--- config.mk ---
export PLATFORM = asap7
export DESIGN_NAME = div_seq_param
export DESIGN_NICKNAME = d
export VERILOG_FILES = /design/src/rtl/div_seq_param.sv
export SDC_FILE = /design/constraint.sdc
export NUM_CORES = 1
export LEC_CHECK = 0
export ABC_AREA = 1
export BUFFER_PORTS_ARGS = -buffer_cell BUFx2_ASAP7_75t_R
export CORE_MARGIN = 2
export CORE_UTILIZATION = 60
export CORNER = WC
export CTS_CLUSTER_DIAMETER = 15
export DETAILED_ROUTE_END_ITERATION = 10
export PLACE_DENSITY = 0.78
export SYNTH_ARGS = -nofsm -noshare
export SYNTH_HDL_FRONTEND = slang
export SYNTH_SLANG_ARGS = --single-unit
--- constraint.sdc ---
# times in ps, capacitances in fF
create_clock -name clk -period 1650 [get_ports clk]
set_input_delay 82.5 -clock clk [delete_from_list [all_inputs] [get_ports clk]]
set_output_delay 82.5 -clock clk [all_outputs]
set_load 2 [all_outputs]
--- src/rtl/div_seq_param.sv ---
// Parametrised multi-cycle restoring divider with a busy/done handshake.
// It also flags divide-by-zero and has a per-operation signed mode.
// One operation is in flight at a time. A result takes W+1 edges from the ld edge.
module div_seq_param #(
  parameter int unsigned W  = 8,
  parameter int unsigned CW = $clog2(W + 1)
) (
  input  logic         clk,
  input  logic         rst,
  input  logic         ld,
  input  logic         sgn,
  input  logic [W-1:0] a,
  input  logic [W-1:0] b,
  output logic [W-1:0] y,
  output logic [W-1:0] r,
  output logic         busy,
  output logic         done,
  output logic         dz
);

  typedef enum logic [0:0] {StIdle, StCalc} state_e;

  state_e         state_q, state_d;
  logic [W:0]     rem_q, rem_d;     // partial remainder, one spare bit
  logic [W-1:0]   dvd_q, dvd_d;     // dividend magnitude, shifts into quotient
  logic [W-1:0]   dvs_q, dvs_d;     // divisor magnitude
  logic [CW-1:0]  cnt_q, cnt_d;
  logic           qneg_q, qneg_d;
  logic           rneg_q, rneg_d;
  logic [W-1:0]   y_q, y_d;
  logic [W-1:0]   r_q, r_d;
  logic           done_q, done_d;
  logic           dz_q, dz_d;

  // Datapath for one restoring step plus the operand magnitudes.
  logic [W+1:0]   shifted;
  logic [W+1:0]   trial;
  logic           trial_neg;
  logic [W:0]     rem_next;
  logic [W-1:0]   q_next;
  logic [W-1:0]   q_fin;
  logic [W-1:0]   r_fin;
  logic [W-1:0]   a_mag;
  logic [W-1:0]   b_mag;

  // Single restoring iteration and final sign correction
  always_comb begin
    shifted   = {rem_q, dvd_q[W-1]};
    trial     = shifted - {2'b00, dvs_q};
    trial_neg = trial[W+1];
    rem_next  = trial_neg ? shifted[W:0] : trial[W:0];
    q_next    = {dvd_q[W-2:0], ~trial_neg};
    q_fin     = qneg_q ? (~q_next + W'(1)) : q_next;
    r_fin     = rneg_q ? (~rem_next[W-1:0] + W'(1)) : rem_next[W-1:0];
    // Most-negative maps to 2^(W-1), which still fits W bits unsigned.
    a_mag     = (sgn && a[W-1]) ? (~a + W'(1)) : a;
    b_mag     = (sgn && b[W-1]) ? (~b + W'(1)) : b;
  end

  // Next-state logic: load/zero-divisor handling in idle, iteration in calc
  always_comb begin
    state_d = state_q;
    rem_d   = rem_q;
    dvd_d   = dvd_q;
    dvs_d   = dvs_q;
    cnt_d   = cnt_q;
    qneg_d  = qneg_q;
    rneg_d  = rneg_q;
    y_d     = y_q;
    r_d     = r_q;
    done_d  = 1'b0;
    dz_d    = dz_q;

    unique case (state_q)
      StIdle: begin
        if (ld) begin
          if (b == '0) begin
            // Resolved at the load edge; no iteration.
            y_d    = '1;
            r_d    = a;
            dz_d   = 1'b1;
            done_d = 1'b1;
          end else begin
            dvd_d   = a_mag;
            dvs_d   = b_mag;
            rem_d   = '0;
            qneg_d  = sgn & (a[W-1] ^ b[W-1]);
            rneg_d  = sgn & a[W-1];
            cnt_d   = CW'(W);
            dz_d    = 1'b0;
            state_d = StCalc;
          end
        end
      end
      StCalc: begin
        rem_d = rem_next;
        dvd_d = q_next;
        cnt_d = cnt_q - CW'(1);
        if (cnt_q == CW'(1)) begin
          y_d     = q_fin;
          r_d     = r_fin;
          done_d  = 1'b1;
          state_d = StIdle;
        end
      end
      default: state_d = StIdle;
    endcase
  end

  // State and result registers, cleared asynchronously
  always_ff @(posedge clk or negedge rst) begin
    if (!rst) begin
      state_q <= StIdle;
      rem_q   <= '0;
      dvd_q   <= '0;
      dvs_q   <= '0;
      cnt_q   <= '0;
      qneg_q  <= 1'b0;
      rneg_q  <= 1'b0;
      y_q     <= '0;
      r_q     <= '0;
      done_q  <= 1'b0;
      dz_q    <= 1'b0;
    end else begin
      state_q <= state_d;
      rem_q   <= rem_d;
      dvd_q   <= dvd_d;
      dvs_q   <= dvs_d;
      cnt_q   <= cnt_d;
      qneg_q  <= qneg_d;
      rneg_q  <= rneg_d;
      y_q     <= y_d;
      r_q     <= r_d;
      done_q  <= done_d;
      dz_q    <= dz_d;
    end
  end

  assign y    = y_q;
  assign r    = r_q;
  assign busy = (state_q == StCalc);
  assign done = done_q;
  assign dz   = dz_q;

endmodule

======== Word level (Yosys, flattened, before mapping) ========
Index checks and enable logic that the tools add are counted.
cells by class
  add/subtract/negate cells ............... 6
  eq/ne operators ......................... 5
  mux-type cells .......................... 30
  bitwise operators ....................... 10
  reduce and logical (&&, ||, !) cells .... 7
operator list
  kind                                                                      count
  8-bit two-way mux                                                         12
  8-bit one-hot mux with 2 select lines                                     3
  8-bit by 1-bit adder with 8-bit output (second input constant)            4
  8-bit NOT                                                                 4
  9-bit two-way mux                                                         3
  9-bit one-hot mux with 2 select lines                                     1
  10-bit by 8-bit subtractor with 10-bit output                             1
  8-bit logical NOT                                                         1
  4-bit two-way mux                                                         2
  4-bit one-hot mux with 2 select lines                                     1
  1-bit two-way mux                                                         6
  2-bit inequality test (second input constant)                             3
  3-bit AND reduction                                                       2
  4-bit by 1-bit == test with 1-bit output (second input constant)          1
  1-bit one-hot mux with 2 select lines                                     2
  2-bit AND reduction                                                       2
  4-bit by 1-bit subtractor with 4-bit output (second input constant)       1
  1-bit NOT                                                                 3
  1-bit bitwise AND                                                         2
  1-bit logical AND                                                         2
  2-bit by 1-bit inequality test with 1-bit output (second input constant)  1
  1-bit bitwise XOR                                                         1
word-level totals
  bits in registers ....................... 50
  input port bits ......................... 20
  output and inout port bits .............. 19
  word-level logic and storage cells ...... 69

======== Logic depth before layout (Yosys ltp) ========
Gate-level depths: netlist (run 1).
  depth in word-level cells ............... 7
  gate-level depth with buffers ........... 15

======== Least setup slack after synthesis (run 1) ========
No wires, ideal clock.
  path kind ............................... register -> register
  start ................................... register rem_q[3]
  end ..................................... register r_q[5] (netlist: r[5])
  data arrival time ....................... 565.5 ps
  required time ........................... 1,610.4 ps
  path slack .............................. 1,044.8 ps
  stages on the path, launching flop included .. 14
  path buffers ............................ 0
  cells stage by stage .................... DFFASRHQNx1 > XOR2x2 > NOR2x2 > INVx2 > OAI21x1 > NAND2x1 > AOI21x1 > NOR2x2 > NAND2x2 > NAND2x2 > NAND2x2 > OAI21x1 > OR2x2 > AOI22x1
on the way
  word-level cells in the longest chain between the ends .. 7
RTL lines
  item                                           RTL line  RTL
  from (decl)                                    24        logic [W:0] rem_q, rem_d;
  from (signal assigned)                         126       rem_q <= rem_d;
  10-bit by 8-bit subtractor with 10-bit output  49        trial = shifted - {2'b00, dvs_q};
  9-bit two-way mux (*)                          51        rem_next = trial_neg ? shifted[W:0] : trial[W:0];
  8-bit NOT                                      54        r_fin = rneg_q ? (~rem_next[W-1:0] + W'(1)) : rem_next[W-1:0];
  8-bit by 1-bit adder with 8-bit output         54
  8-bit two-way mux (*)                          54
  8-bit two-way mux (*)                          99        if (cnt_q == CW'(1)) begin
  8-bit one-hot mux with 2 select lines (*)      74        unique case (state_q)
  to (signal assigned)                           133       r_q <= r_d;
  to (decl)                                      31        logic [W-1:0] r_q, r_d;
Mark *: on every way between the ends. The rest lies on a longest branch, timed or not. The select of a mux whose other input is x is not followed.
A chain may end at the register's enable or synchronous reset.

======== Worst setup path after layout (run 1) ========
  start ................................... register rem_q[1]
  end ..................................... register r_q[5] (netlist: r[5])
The elaborated chain is that of the path after synthesis.

==> flow_summary.json, run 1 <==
{
  "start_util_pct": 62.3,
  "arrival_ps": 736,
  "clk_pin_slew_worst_paths_ps": 76,
  "grt_pass1_wl_um": 1730,
  "die_x_um": 13.5,
  "cp_data_required_time_ps": 1704,
  "htree_levels": 2,
  "period_minus_slack_ps": 682,
  "post-place-ws_ps": 986,
  "grt_pass1_vias": 3592,
  "multi_input_area_sq_um": 30.6,
  "grt.total_usage_pct": 7.20,
  "postCtsSetupRepairBufs": 0,
  "ant_nets": 0,
  "yosysTopAreaCell": "DFFASRHQNx1",
  "hp-class": "in2async",
  "end_kind": "flip-flop",
  "clockBufferDepth": 2,
  "status": "completed",
  "layout_setup_ws_ps": 968,
  "max_freq_ghz": 1.47,
  "drv_slew": 0,
  "rr_worst_depth": 14,
  "power_density_nw_per_um2": 4070,
  "rsz0062_at_grt": "false",
  "synthArstFlopShare_pct": 100,
  "viasPerCell": 6.80,
  "setup_violations": 0,
  "die_area_sq_um": 181,
  "max-cap-violations": 0,
  "grt_overflow": 0,
  "cts_resized": 0,
  "postCtsHoldBufs": 0,
  "synthTopCellsByArea": "DFFASRHQNx1 35%, AO21x1 7.7%, NAND2x1 6.0%",
  "clkSinkCount": 50,
  "yosys-top-cells-count": "59 x INVx1, 50 x DFFASRHQNx1, 47 x AO21x1, 37 x NAND2x1, 36 x NOR2x1",
  "die_y_um": 13.5,
  "drtPass1Iterations": 2,
  "grt_max_degree": 32,
  "cts_root_buffer": "BUFx2",
  "yosysMostFrequentCell": "INVx1",
  "fin_nets": 527,
  "tns_ps": 0,
  "routed_wl_um": 1060,
  "fill_cells": 492,
  "fin_crit_sh_pct": 41.3,
  "start_kind": "flip-flop",
  "rows": 34,
  "ys_ff_latch": 50,
  "vias": 3901,
  "syn_inst": 422,
  "finClkSkew_ps": 12.1,
  "reg2reg_slack_ps": 968,
  "clk_latency_ps": 90,
  "dp_hpwl_um": 851,
  "rr_endpoint": "r[5]$_DFFE_PN0P_",
  "netlist_area_sq_um": 53.7,
  "final_cells": 574,
  "drt-initial-drc-count": 69,
  "ios": 39,
  "drc_errors": 0,
  "port_buffers": 38,
  "yosys.cell_types.count": 33,
  "ys.flop_type": "DFFASRHQNx1",
  "ys_seq_area_share_pct": 35.3,
  "globalplace.congestion": 0.567,
  "coreArea_sq_um": 86.3,
  "ir_drop_mv": 1.63,
  "crit_fanout": 8,
  "relSlewSlack_pct": 39.4,
  "cts_buffers": 5,
  "worst_pin_slew_ps": 194,
  "avgSynthCellArea_sq_um": 0.127,
  "wire_per_inst_um": 1.84,
  "leakage_uw": 0.521,
  "yosys_warnings": 1,
  "final_layout_size_suffix_gt1_share_pct": 25.7,
  "cts_tree": "built",
  "timing.rr.start": "rem_q[1]$_DFFE_PN0P_",
  "area.sequential_sq_um": 19.0,
  "dp.cells": 567,
  "netlist.area_leader.share_pct": 35.3,
  "finalHoldViolCount": 0,
  "antenna_cells": 0,
  "path_class": "reg2reg",
  "area_growth_pct": 12.5,
  "utilization_pct": 70.0
}
[where the power goes]
group	switching, uW	internal, uW
Clock	9.09	3.04
Combinational	94.4	74.0
Sequential	15.4	49.5
[metrics by stage]
step	area, sq um	hold WS (ps)	total power, uW
6_report	60.4	0.894	246
5_1_grt	60.4	2.45	256
4_1_cts	60.4	4.46	246
3_5_place_dp	59.9	83.0	234
3_3_place_gp	59.9	82.1	233
2_1_floorplan	55.9	54.3	215
[state kept, by name (all words and copies together), names as in the netlist, 4 cells and up]
| signal | flops |
|---|---|
| r | 8 |
| y | 8 |
| cnt_q | 4 |
| rem_q | 9 |
| dvd_q | 8 |
| dvs_q | 8 |
[routing by layer]
metal  track usage [%]  wire, um  up-vias
M1                   -         -     1486
M2                16.7       407     2153
M3                14.7       520      230
M4                1.91        98       32
M5                1.48        29        0
M6                   0         0        0
M7                   0         0        -
[cell type report]
type	instances	share of cell area, %
inverters	69	5.28
clock buffers	5	0.603
multi-input cells	289	50.6
well taps	68	3.28
clock inverters	2	0.290
flip-flops and latches	50	31.4
repair buffers	41	4.95
tie cells	50	3.62
[cell usage in the layout (no fill, tap or decap), drive strengths merged, types with 3 or more instances in the layout]
cell type   n
XOR2       17
OR4         3
NAND2      46
AOI21      22
AND2       21
AOI22      11
AO21       47
INV        71
OA21       11
NOR2       40
BUF        46
NAND3       4
OAI22       3
OR2         3
OAI21      20
AND3       20
XNOR2       3
AO32        3
TIEHI      50
DFFASRHQN  50
OR3         6
[cells by family (layout without fill, tap and decap cells)]
kind of cell / after synthesis / count (layout) / share of synthesized area, %
and+or+nand+nor: 145 / 145 / 25.7
AOI/OAI and AO/OA: 121 / 121 / 24.3
buffers and inverters: 82 / 117 / 7.73
DFF: 50 / 50 / 35.3
xor gates and xnor gates: 20 / 20 / 5.97
adders and majority gates: 3 / 3 / 0.868
other: 1 / 50 / 0.0814
[how the worst max path moves through the flow]
stage,from,end,slack [ps],depth (start not counted)
after floorplan,rem_q[3]$_DFFE_PN0P_,r[5]$_DFFE_PN0P_,1045,13
after global placement,rem_q[2]$_DFFE_PN0P_,r[5]$_DFFE_PN0P_,992,13
after detailed placement,rem_q[0]$_DFFE_PN0P_,r[5]$_DFFE_PN0P_,986,14
after CTS,rem_q[0]$_DFFE_PN0P_,r[5]$_DFFE_PN0P_,975,14
after global routing,rem_q[1]$_DFFE_PN0P_,r[5]$_DFFE_PN0P_,954,14
final,rem_q[1]$_DFFE_PN0P_,r[5]$_DFFE_PN0P_,968,14
[critical path, cell delays in order, from the launching register on]
cell and delay (ps):
DFFASRHQNx1 131, INVx2 38, NAND2x2 25, NAND2x1 27
OAI21x1 19, OAI21x1 39, NAND2x1 30, AOI21x1 61
NOR2x2 74, NAND2x2 38, NAND2x2 26, NAND2x2 23
OAI21x1 40, OR2x2 53, AOI22x1 22
No activity file was read; power rests on OpenSTA's default activity.
==> run 2: changes to the inputs <==
==> constraint.sdc (replaced) <==
# times in ps, capacitances in fF
create_clock -name clk -period 710 [get_ports clk]
set_input_delay 35.5 -clock clk [delete_from_list [all_inputs] [get_ports clk]]
set_output_delay 35.5 -clock clk [all_outputs]
set_load 2 [all_outputs]
==> run 2 against run 1 <==
- cell count rose by 1.9%
- non-clock buffer count rose by 10
- core utilization is 1.1 points higher
- sequential power up 130%
- sequential share of layout area decreased by 0.48 points
- clock-buffer cell count rose by 1
- power is 130% higher
- final area up 1.5%
==> flow_summary.json, run 2 (same netlist as run 1, synthesis figures left out) <==
{
  "status": "completed",
  "path_class": "reg2reg",
  "switching_share_pct": 48.1,
  "clkSinkCount": 50,
  "rsz0062_at_grt": "false",
  "drc_errors": 0,
  "postCtsHoldBufs": 8,
  "wire_per_inst_um": 1.84,
  "ant_nets": 0,
  "clk_pin_slew_worst_paths_ps": 73,
  "ios": 39,
  "postCtsSetupRepairBufs": 0,
  "seqPwrFrac_pct": 26.2,
  "end_kind": "flip-flop",
  "max-cap-violations": 0,
  "die_y_um": 13.5,
  "finClkSkew_ps": 12.1,
  "ir_drop_mv": 3.46,
  "cp_cell_sequence": "INVx4 -> NAND2x1 -> NAND2x1 -> OAI21x1 -> OAI21x1 -> NAND2x1 -> AOI21x1 -> NOR2x2 -> NAND2x2 -> NAND2x2 -> NAND2x2 -> OAI21x1 -> OR2x2 -> AOI22x1",
  "drtPass1Iterations": 4,
  "dpl-instance-area_sq_um": 59.9,
  "utilization_pct": 71.1,
  "grt_pass1_wl_um": 1760,
  "largest_reg_flops": 9,
  "final_layout_size_suffix_gt1_share_pct": 27.3,
  "start_util_pct": 62.3,
  "max_freq_ghz": 1.49,
  "htree_levels": 2,
  "final_area_sq_um": 61.4,
  "cts_resized": 0,
  "p_int_uw": 299,
  "critical_path.max_stage_delay_ps": 144,
  "cts_buffers": 5,
  "grt_overflow": 0,
  "fin_crit_sh_pct": 94.6,
  "relSlewSlack_pct": 39.2,
  "globalplace.congestion": 0.576,
  "hp-class": "in2async",
  "grt.total_usage_pct": 7.30,
  "routed_wl_um": 1080,
  "largest_register": "rem_q",
  "start_kind": "flip-flop",
  "dp_hpwl_um": 847,
  "cp_data_required_time_ps": 763,
  "arrival_ps": 725,
  "fin_nets": 537,
  "cts_tree": "built",
  "grt_max_degree": 31,
  "final_common_cell": "INVx1",
  "power.share.clock_pct": 5.7,
  "port_buffers": 38,
  "die_x_um": 13.5,
  "viasPerCell": 6.66,
  "finalHoldViolCount": 0,
  "antenna_cells": 0,
  "drt-initial-drc-count": 110,
  "area_growth_pct": 14.2,
  "slowest_stage": "DFFASRHQNx1",
  "cts_root_buffer": "BUFx2",
  "drv_slew": 0,
  "tns_ps": 0,
  "worst_pin_slew_ps": 194,
  "crit_fanout": 8,
  "pwr-share-comb_pct": 68.1,
  "coreArea_sq_um": 86.3,
  "die_area_sq_um": 181,
  "clockBufferDepth": 2,
  "rows": 34,
  "clk_latency_ps": 90,
  "vias": 3894,
  "power_density_nw_per_um2": 9400,
  "p_switching_uw": 278,
  "leakage_uw": 0.535,
  "p_total_uw": 577,
  "period_minus_slack_ps": 671,
  "setup_violations": 0,
  "final_cell_mix": "59 x INVx1, 56 x BUFx2, 50 x DFFASRHQNx1, 50 x TIEHIx1, 47 x AO21x1",
  "grt_pass1_vias": 3564
}
run 2: changes by cell type in the layout (fill, tap and decap cells not counted), sizes merged:
cell	change
BUF	+11
run 2: final cells by class:
class                      count  area (sq um)
clock buffer                   6         0.539
clock inverter                 2         0.204
fill                         478          24.9
inverter                      69          3.19
multi-input combinational    289          30.6
sequential                    50          19.0
tap                           68          1.98
tie                           50          2.19
timing repair buffer          51          3.72
run 2: worst paths after layout:
kind,from,end,cells past startpoint,slack [ps]
max,rem_q[0]$_DFFE_PN0P_,r[5]$_DFFE_PN0P_,14,39
min,rst,y[6]$_DFFE_PN0P_,3,4
max reg2reg,rem_q[0]$_DFFE_PN0P_,r[5]$_DFFE_PN0P_,14,39
min reg2reg,y[6]$_DFFE_PN0P_,y[6]$_DFFE_PN0P_,1,80
max in group asynchronous,rst,dvs_q[5]$_DFFE_PN0P_,3,641
min in group clk,b[7],qneg_q$_DFFE_PN0P_,4,7
run 2: through the flow:
stage	setup WS (ps)	cells	hold slack, ps
final	38.7	585	3.96
after global routing	17.0	585	1.76
after CTS	43.2	583	0.0856
after detailed placement	55.4	567	70.7
after global placement	76.3	567	71.7
after floorplan	105	471	7.25
run 2: power groups by stage:
stage          Combinational (uW)  Clock, uW  Sequential (uW)
3_5_place_dp                  390          0              153
4_1_cts                       392       33.6              151
6_report                      393       32.9              151
3_3_place_gp                  387          0              153
5_1_grt                       412       35.6              154
2_1_floorplan                 352          0              146
run 2: critical path: cells and delay by family, from the launching register on:
kind	cells	cell delay, ps
AO/OA/AOI/OAI	5	176
AND/OR/NAND/NOR	8	281
buffers and inverters	1	32
flip-flops	1	144
run 2: routing by layer:
metal / GRT usage, % / vias up / routed length, um
M4: 1.87 / 31 / 107
M7: 0 / - / 0
M5: 1.71 / 0 / 35
M1: - / 1508 / -
M3: 14.9 / 238 / 531
M2: 16.8 / 2117 / 403
M6: 0 / 0 / 0
==> run 3: changes to the inputs <==
--- a/config.mk
+++ b/config.mk
@@ -8,11 +8,11 @@
 export ABC_AREA = 1
 export BUFFER_PORTS_ARGS = -buffer_cell BUFx2_ASAP7_75t_R
 export CORE_MARGIN = 2
-export CORE_UTILIZATION = 60
+export CORE_UTILIZATION = 31
 export CORNER = WC
 export CTS_CLUSTER_DIAMETER = 15
 export DETAILED_ROUTE_END_ITERATION = 10
-export PLACE_DENSITY = 0.78
+export PLACE_DENSITY = 0.45
 export SYNTH_ARGS = -nofsm -noshare
 export SYNTH_HDL_FRONTEND = slang
 export SYNTH_SLANG_ARGS = --single-unit
==> run 3 against run 2 <==
- clock-buffer cell count increased by 2
- cell count up 4.4%
- register-to-register slack improved by 21 ps
- sequential power about the same
- worst hold slack improved by 3.9 ps
- maximum frequency is 3.2% higher
- combinational power barely moved
- global-route usage shrank 2.1 points
- first-iteration DRC count down 24%
- critical path depth did not move
==> flow_summary.json, run 3 (same netlist as run 1, synthesis figures left out) <==
{
  "cts_buffers": 5,
  "ant_nets": 0,
  "clk_pin_slew_worst_paths_ps": 44,
  "cts_root_buffer": "BUFx4",
  "fill_cells": 895,
  "leakage_uw": 0.539,
  "largest_register": "rem_q",
  "routed_wl_um": 1240,
  "p_int_uw": 308,
  "reg2reg_slack_ps": 59,
  "clkSinkCount": 50,
  "final_area_sq_um": 62.2,
  "drv_slew": 0,
  "drtPass1Iterations": 3,
  "period_minus_slack_ps": 651,
  "grt_pass1_wl_um": 1970,
  "tns_ps": 0,
  "clk_latency_ps": 87,
  "finClkSkew_ps": 6.60,
  "setup_violations": 0,
  "whs_ps": 7.84,
  "rr_endpoint": "r[5]$_DFFE_PN0P_",
  "cp_data_required_time_ps": 765,
  "grt_max_degree": 30,
  "post-place-ws_ps": 59.9,
  "worst_pin_slew_ps": 198,
  "grt_pass1_vias": 3626,
  "die_y_um": 17.2,
  "slowest_stage": "DFFASRHQNx1",
  "die_x_um": 17.2,
  "timing.rr.start": "rem_q[0]$_DFFE_PN0P_",
  "grt.total_usage_pct": 5.21,
  "power.share.clock_pct": 7.0,
  "vias": 3791,
  "grt_overflow": 0,
  "rsz0062_at_grt": "false",
  "drt-initial-drc-count": 84,
  "switching_share_pct": 47.2,
  "ios": 39,
  "postCtsSetupRepairBufs": 0,
  "port_buffers": 38,
  "cts_resized": 0,
  "max-cap-violations": 0,
  "crit_start": "rem_q[0]$_DFFE_PN0P_",
  "crit_fanout": 8,
  "arrival_ps": 706,
  "cp_cell_sequence": "INVx4 -> NAND2x1 -> NAND2x1 -> OAI21x1 -> OAI21x1 -> NAND2x1 -> AOI21x1 -> NOR2x2 -> NAND2x2 -> NAND2x2 -> NAND2x2 -> OAI21x1 -> OR2x2 -> AOI22x1",
  "seqPwrFrac_pct": 25.6,
  "clockBufferDepth": 2,
  "finalHoldViolCount": 0,
  "wire_per_inst_um": 2.03,
  "largest_reg_flops": 9,
  "area_growth_pct": 15.8,
  "pwr-share-comb_pct": 67.4,
  "drc_errors": 0,
  "final_common_cell": "INVx1",
  "path_class": "reg2reg",
  "power_density_nw_per_um2": 9390,
  "cts_tree": "built",
  "rr_worst_depth": 14,
  "m4_usage_pct": 1.58,
  "relSlewSlack_pct": 38.1,
  "start_util_pct": 31.7,
  "busiest_layer": "M2",
  "die_area_sq_um": 295,
  "start_kind": "flip-flop",
  "critical_path.max_stage_delay_ps": 137,
  "status": "completed",
  "dp_hpwl_um": 1000,
  "m3_usage_pct": 10.4,
  "layout_setup_ws_ps": 59.2,
  "utilization_pct": 36.8,
  "final_cell_mix": "59 x INVx1, 50 x DFFASRHQNx1, 50 x TIEHIx1, 50 x BUFx2, 47 x AO21x1",
  "end_kind": "flip-flop",
  "dpl-instance-area_sq_um": 60.9,
  "ir_drop_mv": 1.67,
  "htree_levels": 2,
  "p_switching_uw": 276,
  "postCtsHoldBufs": 5,
  "viasPerCell": 6.20,
  "crit_end": "r[5]$_DFFE_PN0P_",
  "fin_nets": 535,
  "globalplace.congestion": 0.566,
  "globalRoutem2Util_pct": 12.1,
  "fin_crit_sh_pct": 91.7,
  "rows": 48,
  "hp-class": "in2reg",
  "antenna_cells": 0,
  "max_freq_ghz": 1.54,
  "coreArea_sq_um": 169,
  "final_layout_size_suffix_gt1_share_pct": 27.0
}
[run 3: cell types whose count changed in the layout (fill, tap and decap cells not counted)]
cell	before	now
BUFx2	56	50
INVx5	2	0
BUFx10	0	1
BUFx4	0	5
[run 3: area by class of cell]
cell class / count / area, sq um / share of cell area [%]
tie cells: 50 / 2.19 / 3.51
flip-flops and latches: 50 / 19.0 / 30.5
well taps: 96 / 2.80 / 4.50
inverters: 69 / 3.19 / 5.13
multi-input cells: 289 / 30.6 / 49.1
clock buffers: 8 / 0.962 / 1.55
repair buffers: 49 / 3.57 / 5.74
[run 3: power groups by stage]
stage               registers [uW]  clock network (uW)  logic [uW]
floorplan                      146                   0         352
global placement               152                   0         397
detailed placement             152                   0         398
CTS                            150                41.8         399
global route                   153                43.9         419
finish                         150                40.8         394
[run 3: worst min path at each step]
stage	depth (start not counted)	start	slack (ps)	end
floorplan	0	rst	7	busy$_DFF_PN0_
global placement	1	rst	81	y[7]$_DFFE_PN0P_
detailed placement	1	rst	81	y[7]$_DFFE_PN0P_
CTS	4	a[6]	5	r[6]$_DFFE_PN0P_
global route	4	a[6]	5	r[6]$_DFFE_PN0P_
finish	4	a[6]	8	r[6]$_DFFE_PN0P_
[run 3: critical path: cells and delay by family (launching register included)]
family	cells	cell delay, ps
and+or+nand+nor	8	276
AOI/OAI and AO/OA	5	173
DFF	1	137
buffers and inverters	1	32
[run 3: layer usage]
| metal | vias to the layer above | wire length [um] |
|---|---|---|
| M6 | 0 | 0 |
| M4 | 18 | 57 |
| M7 | - | 0 |
| M5 | 0 | 26 |
| M2 | 2160 | 554 |
| M1 | 1503 | - |
| M3 | 110 | 600 |
[run 3: through the flow]
stage | total power [uW] | std cells
3_5_place_dp | 550 | 598
4_1_cts | 591 | 611
5_1_grt | 616 | 611
6_report | 585 | 611
3_3_place_gp | 549 | 598
2_1_floorplan | 498 | 471
